## src/rtl/prbs_block_generator.sv

```systemverilog
// prbs_block_generator: N_LANES-byte test-block source (PRBS11 / counter / fixed / zero) with
// a valid/ready output. Lane-0 error injection exists only when PRBS_ERR_INJECT_EN is defined.
module prbs_block_generator #(
   parameter int          N_LANES        = 8,
   parameter logic [10:0] SEED           = 11'h7FF,
   parameter logic [10:0] LANE_SEED_STEP = 11'h0A5,
   parameter int          CNT_W          = 32
) (
   input  logic                 i_clock,
   input  logic                 i_reset,
   input  logic                 i_enable,
   input  logic                 i_restart,
   input  logic [1:0]           i_mode,
   input  logic [7:0]           i_pattern,
   input  logic                 i_ready,
`ifdef PRBS_ERR_INJECT_EN
   input  logic                 i_inject,
`endif
   output logic [8*N_LANES-1:0] o_data_block,
   output logic                 o_valid,
   output logic [CNT_W-1:0]     o_block_count
);

   localparam logic [CNT_W-1:0] CNT_ONE = CNT_W'(1);

   // A zero seed would lock the LFSR, so it is replaced by all-ones.
   function automatic logic [10:0] lane_seed(input int k);
      logic [10:0] s;
      s = SEED ^ 11'(k * int'(LANE_SEED_STEP));
      return (s == 11'd0) ? 11'h7FF : s;
   endfunction

   function automatic logic [18:0] prbs_step8(input logic [10:0] s_in);
      logic [10:0] s;
      logic [7:0]  b;
      logic        nb;
      s = s_in;
      b = '0;
      for (int i = 0; i < 8; i++) begin
         nb       = s[10] ^ s[8];
         b[7 - i] = nb;
         s        = {s[9:0], nb};
      end
      return {s, b};
   endfunction

   logic [10:0]          lfsr_q   [N_LANES];
   logic [10:0]          lfsr_d   [N_LANES];
   logic [10:0]          lfsr_adv [N_LANES];
   logic [7:0]           prbs_b   [N_LANES];
   logic [7:0]           lane_b   [N_LANES];
   logic [8*N_LANES-1:0] blk;
   logic [8*N_LANES-1:0] data_q, data_d;
   logic [7:0]           gen_cnt_q, gen_cnt_d;
   logic                 valid_q, valid_d;
   logic [CNT_W-1:0]     cnt_q, cnt_d;
   logic                 gen, accept;
`ifdef PRBS_ERR_INJECT_EN
   logic                 inj_q, inj_d;
`endif

   assign gen    = i_enable && (!valid_q || i_ready);
   assign accept = valid_q && i_ready;

   always_comb begin
      blk = '0;
      for (int k = 0; k < N_LANES; k++) begin
         {lfsr_adv[k], prbs_b[k]} = prbs_step8(lfsr_q[k]);
         case (i_mode)
            2'd0:    lane_b[k] = prbs_b[k];
            2'd1:    lane_b[k] = gen_cnt_q + 8'(k);
            2'd2:    lane_b[k] = i_pattern;
            default: lane_b[k] = 8'h00;
         endcase
         blk[8*(N_LANES-1-k) +: 8] = lane_b[k];
      end
`ifdef PRBS_ERR_INJECT_EN
      // Flip only the emitted bit; the LFSR advance above is untouched.
      if (inj_q) blk[8*(N_LANES-1)] = ~blk[8*(N_LANES-1)];
`endif
   end

   always_comb begin
      lfsr_d    = lfsr_q;
      data_d    = data_q;
      gen_cnt_d = gen_cnt_q;
      valid_d   = valid_q;
      cnt_d     = cnt_q;
`ifdef PRBS_ERR_INJECT_EN
      inj_d     = inj_q;
`endif
      if (i_restart) begin
         for (int k = 0; k < N_LANES; k++) lfsr_d[k] = lane_seed(k);
         gen_cnt_d = '0;
         valid_d   = 1'b0;
         cnt_d     = '0;
`ifdef PRBS_ERR_INJECT_EN
         inj_d     = 1'b0;
`endif
      end else begin
         if (gen) begin
            data_d    = blk;
            valid_d   = 1'b1;
            gen_cnt_d = gen_cnt_q + 8'd1;
            if (i_mode == 2'd0) lfsr_d = lfsr_adv;
         end else if (accept) begin
            valid_d = 1'b0;
         end
         if (accept) cnt_d = cnt_q + CNT_ONE;
`ifdef PRBS_ERR_INJECT_EN
         inj_d = (inj_q && !gen) || i_inject;
`endif
      end
   end

   always_ff @(posedge i_clock or negedge i_reset) begin
      if (!i_reset) begin
         for (int k = 0; k < N_LANES; k++) lfsr_q[k] <= lane_seed(k);
         data_q    <= '0;
         gen_cnt_q <= '0;
         valid_q   <= 1'b0;
         cnt_q     <= '0;
`ifdef PRBS_ERR_INJECT_EN
         inj_q     <= 1'b0;
`endif
      end else begin
         lfsr_q    <= lfsr_d;
         data_q    <= data_d;
         gen_cnt_q <= gen_cnt_d;
         valid_q   <= valid_d;
         cnt_q     <= cnt_d;
`ifdef PRBS_ERR_INJECT_EN
         inj_q     <= inj_d;
`endif
      end
   end

   assign o_data_block  = data_q;
   assign o_valid       = valid_q;
   assign o_block_count = cnt_q;

endmodule

```

## config.mk

```make
export PLATFORM = asap7
export DESIGN_NAME = prbs_block_generator
export DESIGN_NICKNAME = d
export VERILOG_FILES = /design/src/rtl/prbs_block_generator.sv
export SDC_FILE = /design/constraint.sdc
export NUM_CORES = 1
export LEC_CHECK = 0
export ABC_AREA = 1
export ABC_CLOCK_PERIOD_IN_PS = 260
export BUFFER_PORTS_ARGS = -buffer_cell BUFx2_ASAP7_75t_R
export CORE_MARGIN = 2
export CORE_UTILIZATION = 40
export CORNER = TC
export CTS_CLUSTER_SIZE = 40
export DETAILED_ROUTE_END_ITERATION = 6
export HOLD_SLACK_MARGIN = 2.0
export PLACE_DENSITY = 0.64
export REMOVE_ABC_BUFFERS = 1
export SLEW_MARGIN = 40
export SYNTH_ARGS = -nofsm -noshare
export SYNTH_HDL_FRONTEND = slang
export SYNTH_SLANG_ARGS = --single-unit
```

## constraint.sdc

```tcl
# times in ps, capacitances in fF
create_clock -name i_clock -period 260 [get_ports i_clock]
set_input_delay 26 -clock i_clock [delete_from_list [all_inputs] [get_ports i_clock]]
set_output_delay 26 -clock i_clock [all_outputs]
set_load 2 [all_outputs]
```

Yosys cells after proc, flatten, opt, wreduce, memory -nomap -nowiden
Index checks and enable logic that the tools add are counted.
{"block": "op_classes", "addsub": 8, "multipliers": 0, "n_div": 0, "order_cmp": 0, "n_eq_ne": 2, "shifts": 0, "n_mux": 18, "bitwise_logic": 65, "reduce_logical": 11}
{"op": "$mux W88", "count": 3}
{"op": "$pmux W8 S3", "count": 8}
{"op": "$mux W32", "count": 2}
{"op": "$xor A1 B1 Y1", "count": 64}
{"op": "$add A32 B1 Y32 const B", "count": 1}
{"op": "$add A8 B3 Y8 const B", "count": 4}
{"op": "$add A8 B2 Y8 const B", "count": 2}
{"op": "$mux W8", "count": 2}
{"op": "$add A8 B1 Y8 const B", "count": 1}
{"op": "$reduce_bool A2 Y1", "count": 3}
{"op": "$reduce_and A2 Y1", "count": 2}
{"op": "$mux W1", "count": 3}
{"op": "$reduce_bool A3 Y1", "count": 1}
{"op": "$eq A2 B1 Y1 const B", "count": 1}
{"op": "$eq A2 B2 Y1 const B", "count": 1}
{"op": "$logic_and A1 B1 Y1", "count": 2}
{"op": "$logic_not A2 Y1", "count": 1}
{"op": "$logic_not A1 Y1", "count": 1}
{"op": "$logic_or A1 B1 Y1", "count": 1}
{"op": "$not A1 Y1", "count": 1}
{"block": "word_totals", "regBits": 193, "latchBits": 0, "ramBits": 0, "rom_bits": 0, "out_inout_bits": 97, "wordCells": 116, "memories": 0}

Longest topological paths before layout
Gate-level depths: netlist of run 1.
{"block": "logic_depth", "depth_word": 5, "depth_mapped": 9}

Worst setup path before layout of run 1
Ideal clock, no wire load.
{"block": "synth_timing", "path_kind": "register -> register", "startpoint": "reg valid_q (netlist: o_valid)", "endpoint": "reg lfsr_q (netlist bit lfsr_adv[85])", "setup_time_ps": 28.3, "arrival_ps": 244.0, "slack_ps": -12.3, "path_stages_with_launch": 8, "n_path_buf": 2, "synth_period_minus_slack_ps": 272.3, "cell_sequence": "DFFASRHQNx1 > OAI21x1 > INVx1 > NAND2x2 > NAND2x1 > BUFx3 > BUFx4f > OAI22x1"}
{"block": "synth_between", "elab_chain_cells": 5}
{"element": "start, declared", "line_no": "55", "rtl": "logic valid_q, valid_d;"}
{"element": "start signal, assigned", "line_no": "130", "rtl": "valid_q <= valid_d;"}
{"element": "$logic_not A1 Y1", "line_no": "62", "rtl": "assign gen = i_enable && (!valid_q || i_ready);"}
{"element": "$logic_or A1 B1 Y1", "line_no": "62"}
{"element": "$logic_and A1 B1 Y1", "line_no": "62"}
{"element": "$reduce_bool A2 Y1 (no line)"}
{"element": "$reduce_and A2 Y1 (no line)"}
{"element": "end signal, assigned", "line_no": "127", "rtl": "lfsr_q <= lfsr_d;"}
{"element": "end, declared", "line_no": "47", "rtl": "logic [10:0] lfsr_q [N_LANES];"}
Every way passes these cells.
A chain may end at the register's enable or synchronous reset.

Worst setup path after layout of run 1
{"block": "layout_timing", "startpoint": "reg valid_q (netlist: o_valid)", "endpoint": "reg lfsr_q[49] (netlist name)"}
The elaborated chain is that of the path after synthesis.

==> results of run 1 <==
## state kept, by name (all words and copies together), names as in the netlist
signal         count
lfsr_adv          24
o_block_count     32
lfsr_q            64
gen_cnt_q          8
o_valid            1
o_data_block      64
## worst register-to-register path: cells and delay by family, from the launching register on
family          cells  stage delay (ps)
compound gates      2               85
flops               1               65
buf+inv             2               57
simple gates        2               34
## metrics by stage
step | worst slack [ps] | area (µm²)
5_1_grt | -6.04 | 202
6_report | -3.09 | 202
2_1_floorplan | -429 | 167
3_3_place_gp | -1.24 | 191
3_5_place_dp | -2.12 | 191
4_1_cts | -0.0427 | 198
## layer usage
metal  vias up  part of all wire  GRT usage
M7           -                 0          0
M6           0                 0          0
M5           0             0.025     0.0221
M4          90              0.10     0.0275
M3         794              0.51      0.182
M2        6934              0.36      0.196
M1        4387                 -          -
## layout by cell type, fill, tap and decap left out, drive strengths merged, types with 4 or more instances in the layout
master and n:
OR3 23, AOI21 32, AO21 63, AND2 45, OA22 8, AO22 6
TIEHI 193, INV 196, OA211 4, AOI22 48, NAND2 86, OAI21 44
XOR2 36, AND3 42, NAND3 12, DFFASRHQN 193, BUF 296, NOR3 15
XNOR2 17, OA21 37, AO221 18, AO32 7, OAI22 35, NOR2 108
## cell families after synthesis
| kind of cell | Yosys count |
|---|---|
| compound gates | 306 |
| xor+xnor | 53 |
| buf+inv | 241 |
| flops | 193 |
| other cells | 1 |
| simple gates | 336 |
## layout make-up
class / count / share of cell area
well taps: 148 / 0.0214
flip-flops and latches: 193 / 0.363
inverters: 185 / 0.0415
clock inverters: 12 / 0.00701
tie cells: 193 / 0.0418
clock buffers: 20 / 0.0196
multi-input cells: 695 / 0.387
repair buffers: 276 / 0.119
## worst paths after layout
path | from | to | slack (ps) | cells past startpoint
max | o_valid | lfsr_q[49] | -3 | 6
min | i_restart | o_block_count[15] | 10 | 5
max reg2reg | o_valid | lfsr_q[49] | -3 | 6
min reg2reg | lfsr_adv[74] | lfsr_q[74] | 55 | 1
max in group asynchronous | i_reset | lfsr_q[21] | 101 | 7
min in group asynchronous | i_reset | o_data_block[44] | 23 | 6
## power breakdown
group          internal, mW  switching (mW)  leakage, nW
sequential            0.752          0.0694         32.8
clock                 0.341           0.361         7.36
combinational         0.209           0.269          113
total                  1.30           0.699          153
## what timing repair did
| action | in CTS | in global routing |
|---|---|---|
| setup buffers | 3 | 31 |
| hold buffers | 16 | 3 |
| gates resized for setup | 4 | 32 |
| pin swaps | 1 | 11 |
| hold endpoints to repair | 206 | 5 |
| setup endpoints to repair | 7 | 53 |
==> results.md, run 1 <==
- RSZ-0062 raised after global routing: true
- Fin crit share: 1.01
- Vias per cell: 7.09
- Iteration-0 DRC Markers: between 200 and 300
- Distinct cells, synth: 38
- DR vias: between 10000 and 15000
- Overall power: around 2 mW
- Crit path cell chain: OAI21x1 > INVx1 > NAND2x2 > NAND2x1 > BUFx10 > OAI22x1
- Hpwl dp: 3.30 mm
- Worst Path Required: 330 ps
- Main synth FF type: DFFASRHQNx1
- Die height: 24.2 µm
- Die area: 586 µm²
- CP top delay family: flip-flops
- CTS max path bufs: 2
- Largest net degree at the start of global routing: 46
- Synth async-reset ratio: 1.00
- Min Hold Slack: 10.4 ps
- Grt ovf: 0
- Yosys top cell area share: 0.448
- Htree depth: 4
- CP Launch Type: flop
- Failing checks: negative setup slack
- M2 wire length: 1.56 mm
- Io pins: 112
- Cell accounting for the most synthesized area: DFFASRHQNx1
- Routed len/inst: 2.50 µm
- Ant. Diodes: 0
- Critical path class: flop to flop
- Cell Rows: between 70 and 80
- Area of the core: 402 µm²
- CP Capture Type: flop
- Adder-cell share of the synthesized area: 0
- CP max stage cell: DFFASRHQNx1
- Peak VDD IR: 4.32 mV
- Die W: 24.2 µm
- Number of cells after detailed placement: 1637
- Min-Delay Path Class: primary input to flop
- Achievable Freq: 3.80 GHz
- CTS sink count: 193
- Simple-gate share of the synthesized area: 0.196
- Fillers: 2125
- Setup TNS: -8.14 ps
- WL M4: 438 µm
- Commonest cells in the synthesized netlist: DFFASRHQNx1 (193), INVx1 (180), NOR2x1 (105), NAND2x1 (82), AO21x1 (63)
- Worst setup margin: -3.09 ps
- Post-synthesis xor/xnor area fraction: 0.0520
- Final setup vio count: 5
- Largest family of logic cells by synthesized area: compound AO/OA/AOI/OAI gates
- DR WL M3: 2.19 mm
- Buf/Inv on CP: 2
- Routed WL: about 4.3 mm
- Seq cells post-synth: ~190
- Slew HR: 0.675
- # DRC: 0
- Final Hold Fails: 0
- Slew Limit Fails: 0
- Most common cell in the netlist: DFFASRHQNx1
- Run status: finished with violations
- Worst slew pin tran: 104 ps
- Clock Tree Root: BUFx4
- TritonCTS buffer count: 17
- Minimum clock period: 263 ps
- Worst path max stage delay: 65 ps
- CTS tree: built
- Leakage power: about 150 nW
- Fraction of the mapped netlist area in compound gates: 0.226
- Worst skew pair latency: 96 ps
- GP Congestion: approximately 0.59
- Gate Count Post-Synth: 1130
- Initial Util: 0.406
- PortBufs: 111
- Max Cap Viol: 0
- Area of the multi-input gates: 78.0 µm²
- Final core utilization: 0.501
- Mapped Area: 163 µm²
- Register area share after synthesis: 0.448
- Gr usage total: 0.0879
- Vias in the first global route: 10726
- Mean Syn Cell Area: 0.145 µm²
- NumNets Final: 1576
- Drt pass-1 iters: 4
- Final Skew: 9.32 ps
- Main area contributors after synthesis: DFFASRHQNx1 (45%), NOR2x1 (5.6%), INVx1 (4.8%)
- Pwr dens: 9920 nW/µm²
- Ys Warns: 1
- Crit path max fanout: 29
- Share of cells above drive strength 1: 0.311
- FF+latch area: about 73 µm²
- Critical Path AT: approximately 330 ps
- First-pass GRT wire length: 6.38 mm
- Finished Layout Cells: 1722
- Clock Pin Slew Worst Setup and Hold Paths: approximately 19 ps
- Post-route ant nets: 0
- Layout area overhead: 23.5%
(Power assumes the default switching activity.)
==> run 2, diff against run 1 <==
--- a/config.mk
+++ b/config.mk
@@ -6,7 +6,7 @@
 export NUM_CORES = 1
 export LEC_CHECK = 0
 export ABC_AREA = 1
-export ABC_CLOCK_PERIOD_IN_PS = 260
+export ABC_CLOCK_PERIOD_IN_PS = 340
 export BUFFER_PORTS_ARGS = -buffer_cell BUFx2_ASAP7_75t_R
 export CORE_MARGIN = 2
 export CORE_UTILIZATION = 40
@@ -14,7 +14,7 @@
 export CTS_CLUSTER_SIZE = 40
 export DETAILED_ROUTE_END_ITERATION = 6
 export HOLD_SLACK_MARGIN = 2.0
-export PLACE_DENSITY = 0.64
+export PLACE_DENSITY = 0.62
 export REMOVE_ABC_BUFFERS = 1
 export SLEW_MARGIN = 40
 export SYNTH_ARGS = -nofsm -noshare
==> constraint.sdc (replaced) <==
# times in ps, capacitances in fF
create_clock -name i_clock -period 340 [get_ports i_clock]
set_input_delay 34 -clock i_clock [delete_from_list [all_inputs] [get_ports i_clock]]
set_output_delay 34 -clock i_clock [all_outputs]
set_load 2 [all_outputs]
==> run 2 against run 1 <==
- the run now ends clean
- sequential share of layout area is 2.6 points higher
- utilization is 3.3 points lower
- clock skew fell by 3.2 ps
- critical path depth unchanged
- die area unchanged
- critical endpoint is now lfsr_q[43]
- largest cell class unchanged
==> results.md, run 2 (synthesized netlist as in run 1, its figures left out) <==
- Min-Delay Path Class: primary input to flop
- Clock share of power: 0.337
- Net switching power figure: approximately 0.5 mW
- Clock Pin Slew Worst Setup and Hold Paths: between 15 and 20 ps
- Clock Tree Root: BUFx4
- Hpwl dp: 3.15 mm
- Die area: 586 µm²
- Worst path max stage delay: 75 ps
- Die height: 24.2 µm
- M2 wire length: around 1.5 mm
- TritonCTS buffer count: 17
- CTS tree: built
- RSZ-0062 raised after global routing: false
- Gr usage total: 0.0862
- CTS max path bufs: 2
- Leakage power: 127 nW
- Setup slack after placement: ~34 ps
- Setup TNS: 0 ps
- Fin crit share: 0.931
- Achievable Freq: ~3.2 GHz
- Run status: finished, final reports clean
- CTS sink count: 193
- Peak VDD IR: ~3.2 mV
- Area of the core: 402 µm²
- Critical Path AT: 382 ps
- DR vias: roughly 12000
- Switching share of power: 0.343
- Combinational Power Share: 0.234
- Minimum clock period: 317 ps
- Worst setup margin: 23.3 ps
- Post-CTS Setup Bufs: 0
- Slew HR: 0.574
- Max Cap Viol: 0
- Routed len/inst: 2.63 µm
- PortBufs: 111
- NumNets Final: 1449
- Reg2reg end: lfsr_q[43]
- Pwr dens: 7800 nW/µm²
- Vias per cell: 7.26
- Htree depth: 4
- WL M4: around 440 µm
- WHS Endpoint: o_data_block[13]
- Die W: between 20 and 25 µm
- Fin area: 188 µm²
- Worst R2R Path Depth: 6
- DR WL M3: 2.10 mm
- R2R setup slack: between 20 and 25 ps
- Final Skew: 6.14 ps
- Top Metal Used: M5
- HP Start: i_mode[1]
- Routed WL: 4.19 mm
- Cell Rows: 74
- Largest net degree at the start of global routing: between 40 and 50
- Initial Util: 0.406
- Ant. Diodes: 0
- Fillers: between 2000 and 2500
- Grt ovf: 0
- Crit path max fanout: 26
- Final setup vio count: 0
- Io pins: 112
- Drt pass-1 iters: 4
- Commonest cells after routing, fill and taps aside: DFFASRHQNx1 (193), TIEHIx1 (193), INVx1 (180)
- CP Launch Type: flop
- Pint: 0.965 mW
- Final Hold Fails: 0
- Worst slew pin tran: 136 ps
- Number of hold buffers added after cts: 7
- FF+latch area: 73.2 µm²
- Share of cells above drive strength 1: 0.236
- CP top delay family: simple AND/OR/NAND/NOR gates
- Buf/Inv on CP: 2
- Min Hold Slack: 7.21 ps
- Critical path class: flop to flop
- RR Startpoint: o_valid
- Post-route ant nets: 0
- Layout area overhead: 15.3%
- Dpl cell area: roughly 180 µm²
- CP max stage cell: DFFASRHQNx1
- Reg power frac: 0.429
- Critical path depth in cells: 6
- Worst skew pair latency: 89 ps
- Crit path cell chain: OAI21x1 > NOR2x1 > BUFx6f > AND2x2 > BUFx6f > AOI22x1
- Slew Limit Fails: 0
- Iteration-0 DRC Markers: 280
- First-pass GRT wire length: 6.29 mm
- Hold depth: 4
- Area of the multi-input gates: 77.4 µm²
- Vias in the first global route: 10227
- Worst Path Required: 406 ps
- Most common cell on crit path: BUFx6f
- CP Capture Type: flop
- # DRC: 0
- GP Congestion: 0.592
run 2: changes by cell type in the layout (fill, tap and decap cells not counted), sizes merged:
cell     previous run  this run
BUF               296       171
INV               196       193
CKINVDC             1         0
run 2: metrics by stage:
stage | power [mW] | util | instances
2_1_floorplan | 0.866 | - | 1266
3_3_place_gp | 0.985 | 0.455 | 1554
3_5_place_dp | 0.987 | 0.455 | 1554
4_1_cts | 1.48 | 0.468 | 1591
5_1_grt | 1.52 | 0.468 | 1593
6_report | 1.47 | 0.468 | 1593
run 2: layout make-up:
| class | count | share of cell area |
|---|---|---|
| clock buffers | 22 | 0.0209 |
| clock inverters | 8 | 0.00371 |
| inverters | 185 | 0.0436 |
| multi-input cells | 695 | 0.411 |
| flip-flops and latches | 193 | 0.388 |
| well taps | 148 | 0.0229 |
| tie cells | 193 | 0.0448 |
| repair buffers | 149 | 0.0649 |
run 2: routing by layer:
layer	track usage	vias to the layer above
M4	0.0265	78
M6	0	0
M7	0	-
M5	0.0168	0
M3	0.177	719
M2	0.198	6639
M1	-	4132
run 2: worst min-delay path, cell delays in order:
cell and delay (ps):
BUFx2 22, AND3x1 26, AOI211x1 16, AOI22x1 10
run 2: worst max-delay path by stage:
stage | start | to | slack (ps)
after floorplan | o_valid | lfsr_q[21] | -349
after CTS | o_valid | lfsr_q[43] | 31
after detailed placement | o_valid | lfsr_q[43] | 34
after global routing | o_valid | lfsr_q[43] | 15
after global placement | o_valid | lfsr_q[41] | 36
final | o_valid | lfsr_q[43] | 23
run 2: power by group through the flow:
stage	sequential (mW)	clock, mW	combinational (mW)
2_1_floorplan	0.633	0	0.233
3_3_place_gp	0.643	0	0.342
3_5_place_dp	0.643	0	0.343
4_1_cts	0.631	0.502	0.346
5_1_grt	0.634	0.523	0.363
6_report	0.630	0.495	0.343
==> run 3, diff against run 2 <==
==> constraint.sdc (replaced) <==
# times in ps, capacitances in fF
create_clock -name i_clock -period 340 [get_ports i_clock]
set_input_delay 51 -clock i_clock [delete_from_list [all_inputs] [get_ports i_clock]]
set_output_delay 51 -clock i_clock [all_outputs]
set_load 2 [all_outputs]
==> run 3 against run 2 <==
- clock skew grew 3.5 ps
- routed wire length increased by 0.69%
- sequential cell count unchanged
- first-iteration DRC count decreased by 26%
- utilization rose by 0.20 points
- total power increased by 1.6%
- fmax shrank 0.66%
- sequential share of layout area decreased by 0.16 points
- register-to-register slack lost 2 ps
- hold slack improved by 1.8 ps
- critical path type unchanged
- largest power group unchanged
- highest routed layer unchanged
==> results.md, run 3 (synthesized netlist as in run 1, its figures left out) <==
- Run status: finished, final reports clean
- R2R setup slack: between 20 and 25 ps
- Fin area: 189 µm²
- Critical path depth in cells: 6
- CTS max path bufs: 2
- Worst R2R Path Depth: 6
- Switching share of power: 0.363
- Overall power: 1.49 mW
- Ant. Diodes: 0
- Clock share of power: 0.347
- Max Cap Viol: 0
- Slew HR: 0.518
- Grt ovf: 0
- Finished Layout Cells: 1595
- Peak VDD IR: ~3 mV
- First-pass GRT wire length: ~6.3 mm
- Achievable Freq: 3.14 GHz
- Post-route ant nets: 0
- Minimum clock period: 319 ps
- Leakage power: 128 nW
- Min-Delay Path Class: primary input to asynchronous set/reset pin
- CTS tree: built
- # DRC: 0
- Vias in the first global route: 10326
- Routed len/inst: about 2.6 µm
- CP Capture Type: flop
- GP Congestion: between 0.5 and 0.6
- Gr usage total: 0.0860
- Die area: 586 µm²
- Setup TNS: 0 ps
- Hpwl dp: 3.19 mm
- Largest net degree at the start of global routing: ~60
- Number of cells after detailed placement: 1559
- Pwr dens: 7890 nW/µm²
- Initial Util: 0.406
- Net switching power figure: 0.541 mW
- Crit path cell chain: OAI21x1 > NOR2x1 > BUFx6f > AND2x2 > BUFx6f > AOI22x1
- Dpl cell area: about 180 µm²
- Htree depth: 4
- NumNets Final: 1449
- Cell Rows: 74
- Crit path max fanout: 27
- Pint: about 0.95 mW
- Combinational Power Share: 0.231
- Final setup vio count: 0
- TritonCTS buffer count: 17
- Share of cells above drive strength 1: 0.237
- Drt pass-1 iters: 4
- Final Skew: 9.60 ps
- Final Hold Fails: 0
- Reg power frac: 0.422
- Commonest cells after routing, fill and taps aside: DFFASRHQNx1 (193), TIEHIx1 (193), INVx1 (180)
- Die height: 24.2 µm
- Most common cell on crit path: BUFx6f
- CTS sink count: 193
- PortBufs: 111
- Worst skew pair latency: between 90 and 100 ps
- Area of the core: 402 µm²
- Routed WL: 4.22 mm
- Fin crit share: 0.938
- Critical Path AT: 385 ps
- CP max stage cell: DFFASRHQNx1
- Worst slew pin tran: 154 ps
- Clock Tree Root: BUFx4
- Min Hold Slack: around 9.0 ps
- CP Launch Type: flop
- CP top delay family: flip-flops
- Die W: 24.2 µm
- Worst path max stage delay: about 76 ps
- Critical path class: flop to flop
- Buf/Inv on CP: 2
- Io pins: 112
- Slew Limit Fails: 0
- Clock Pin Slew Worst Setup and Hold Paths: 20 ps
- Worst Path Required: 407 ps
- Layout area overhead: 15.8%
- Vias per cell: around 7.4
- DR vias: approximately 12000
- RSZ-0062 raised after global routing: false
- Iteration-0 DRC Markers: 206
==> run 3: final timing paths <==
kind	from	end
min in group i_clock	i_ready	o_valid
hold reg to reg	lfsr_adv[19]	lfsr_q[19]
setup / recovery	o_valid	lfsr_q[41]
setup reg to reg	o_valid	lfsr_q[41]
max in group asynchronous	i_reset	lfsr_q[64]
hold / removal	i_reset	lfsr_q[40]
==> run 3: routing by layer <==
metal / part of all wire / routed length [µm] / global-route usage
M4: 0.10 / 439 / 0.0254
M2: 0.37 / 1570 / 0.200
M6: 0 / 0 / 0
M3: 0.51 / 2130 / 0.178
M5: 0.018 / 78 / 0.0143
M7: 0 / 0 / 0
==> run 3: worst reg2reg max path, stage by stage, from the launching register on <==
cell and delay [ps]:
DFFASRHQNx1 76, OAI21x1 36, NOR2x1 30, BUFx6f 34
AND2x2 53, BUFx6f 28, AOI22x1 40
==> run 3: metrics by stage <==
step           setup WS, ps   util
6_report               21.2  0.470
5_1_grt                11.1  0.470
4_1_cts                29.9  0.470
3_5_place_dp           30.5  0.456
3_3_place_gp           33.8  0.456
2_1_floorplan          -358      -
==> run 3: power groups by stage <==
| stage | clock (mW) | combinational [mW] | sequential (mW) |
|---|---|---|---|
| 6_report | 0.518 | 0.345 | 0.630 |
| 5_1_grt | 0.542 | 0.364 | 0.634 |
| 4_1_cts | 0.522 | 0.347 | 0.630 |
| 3_5_place_dp | 0 | 0.345 | 0.644 |
| 3_3_place_gp | 0 | 0.344 | 0.644 |
| 2_1_floorplan | 0 | 0.233 | 0.633 |
==> run 3: final cells by class <==
| type | instances | area [µm²] |
|---|---|---|
| clock buffer | 17 | 3.37 |
| clock inverter | 15 | 2.16 |
| fill | 2069 | 213 |
| inverter | 185 | 8.22 |
| multi-input combinational | 695 | 77.4 |
| sequential | 193 | 73.2 |
| tap | 148 | 4.32 |
| tie | 193 | 8.44 |
| timing repair buffer | 149 | 12.1 |
==> run 3: repair_timing <==
item | CTS | global route
hold buffers | 4 | 0
resized for setup | 0 | 0
endpoints found under the hold margin | 63 | 0
setup endpoints to repair | 0 | 0
setup buffers | 0 | 0
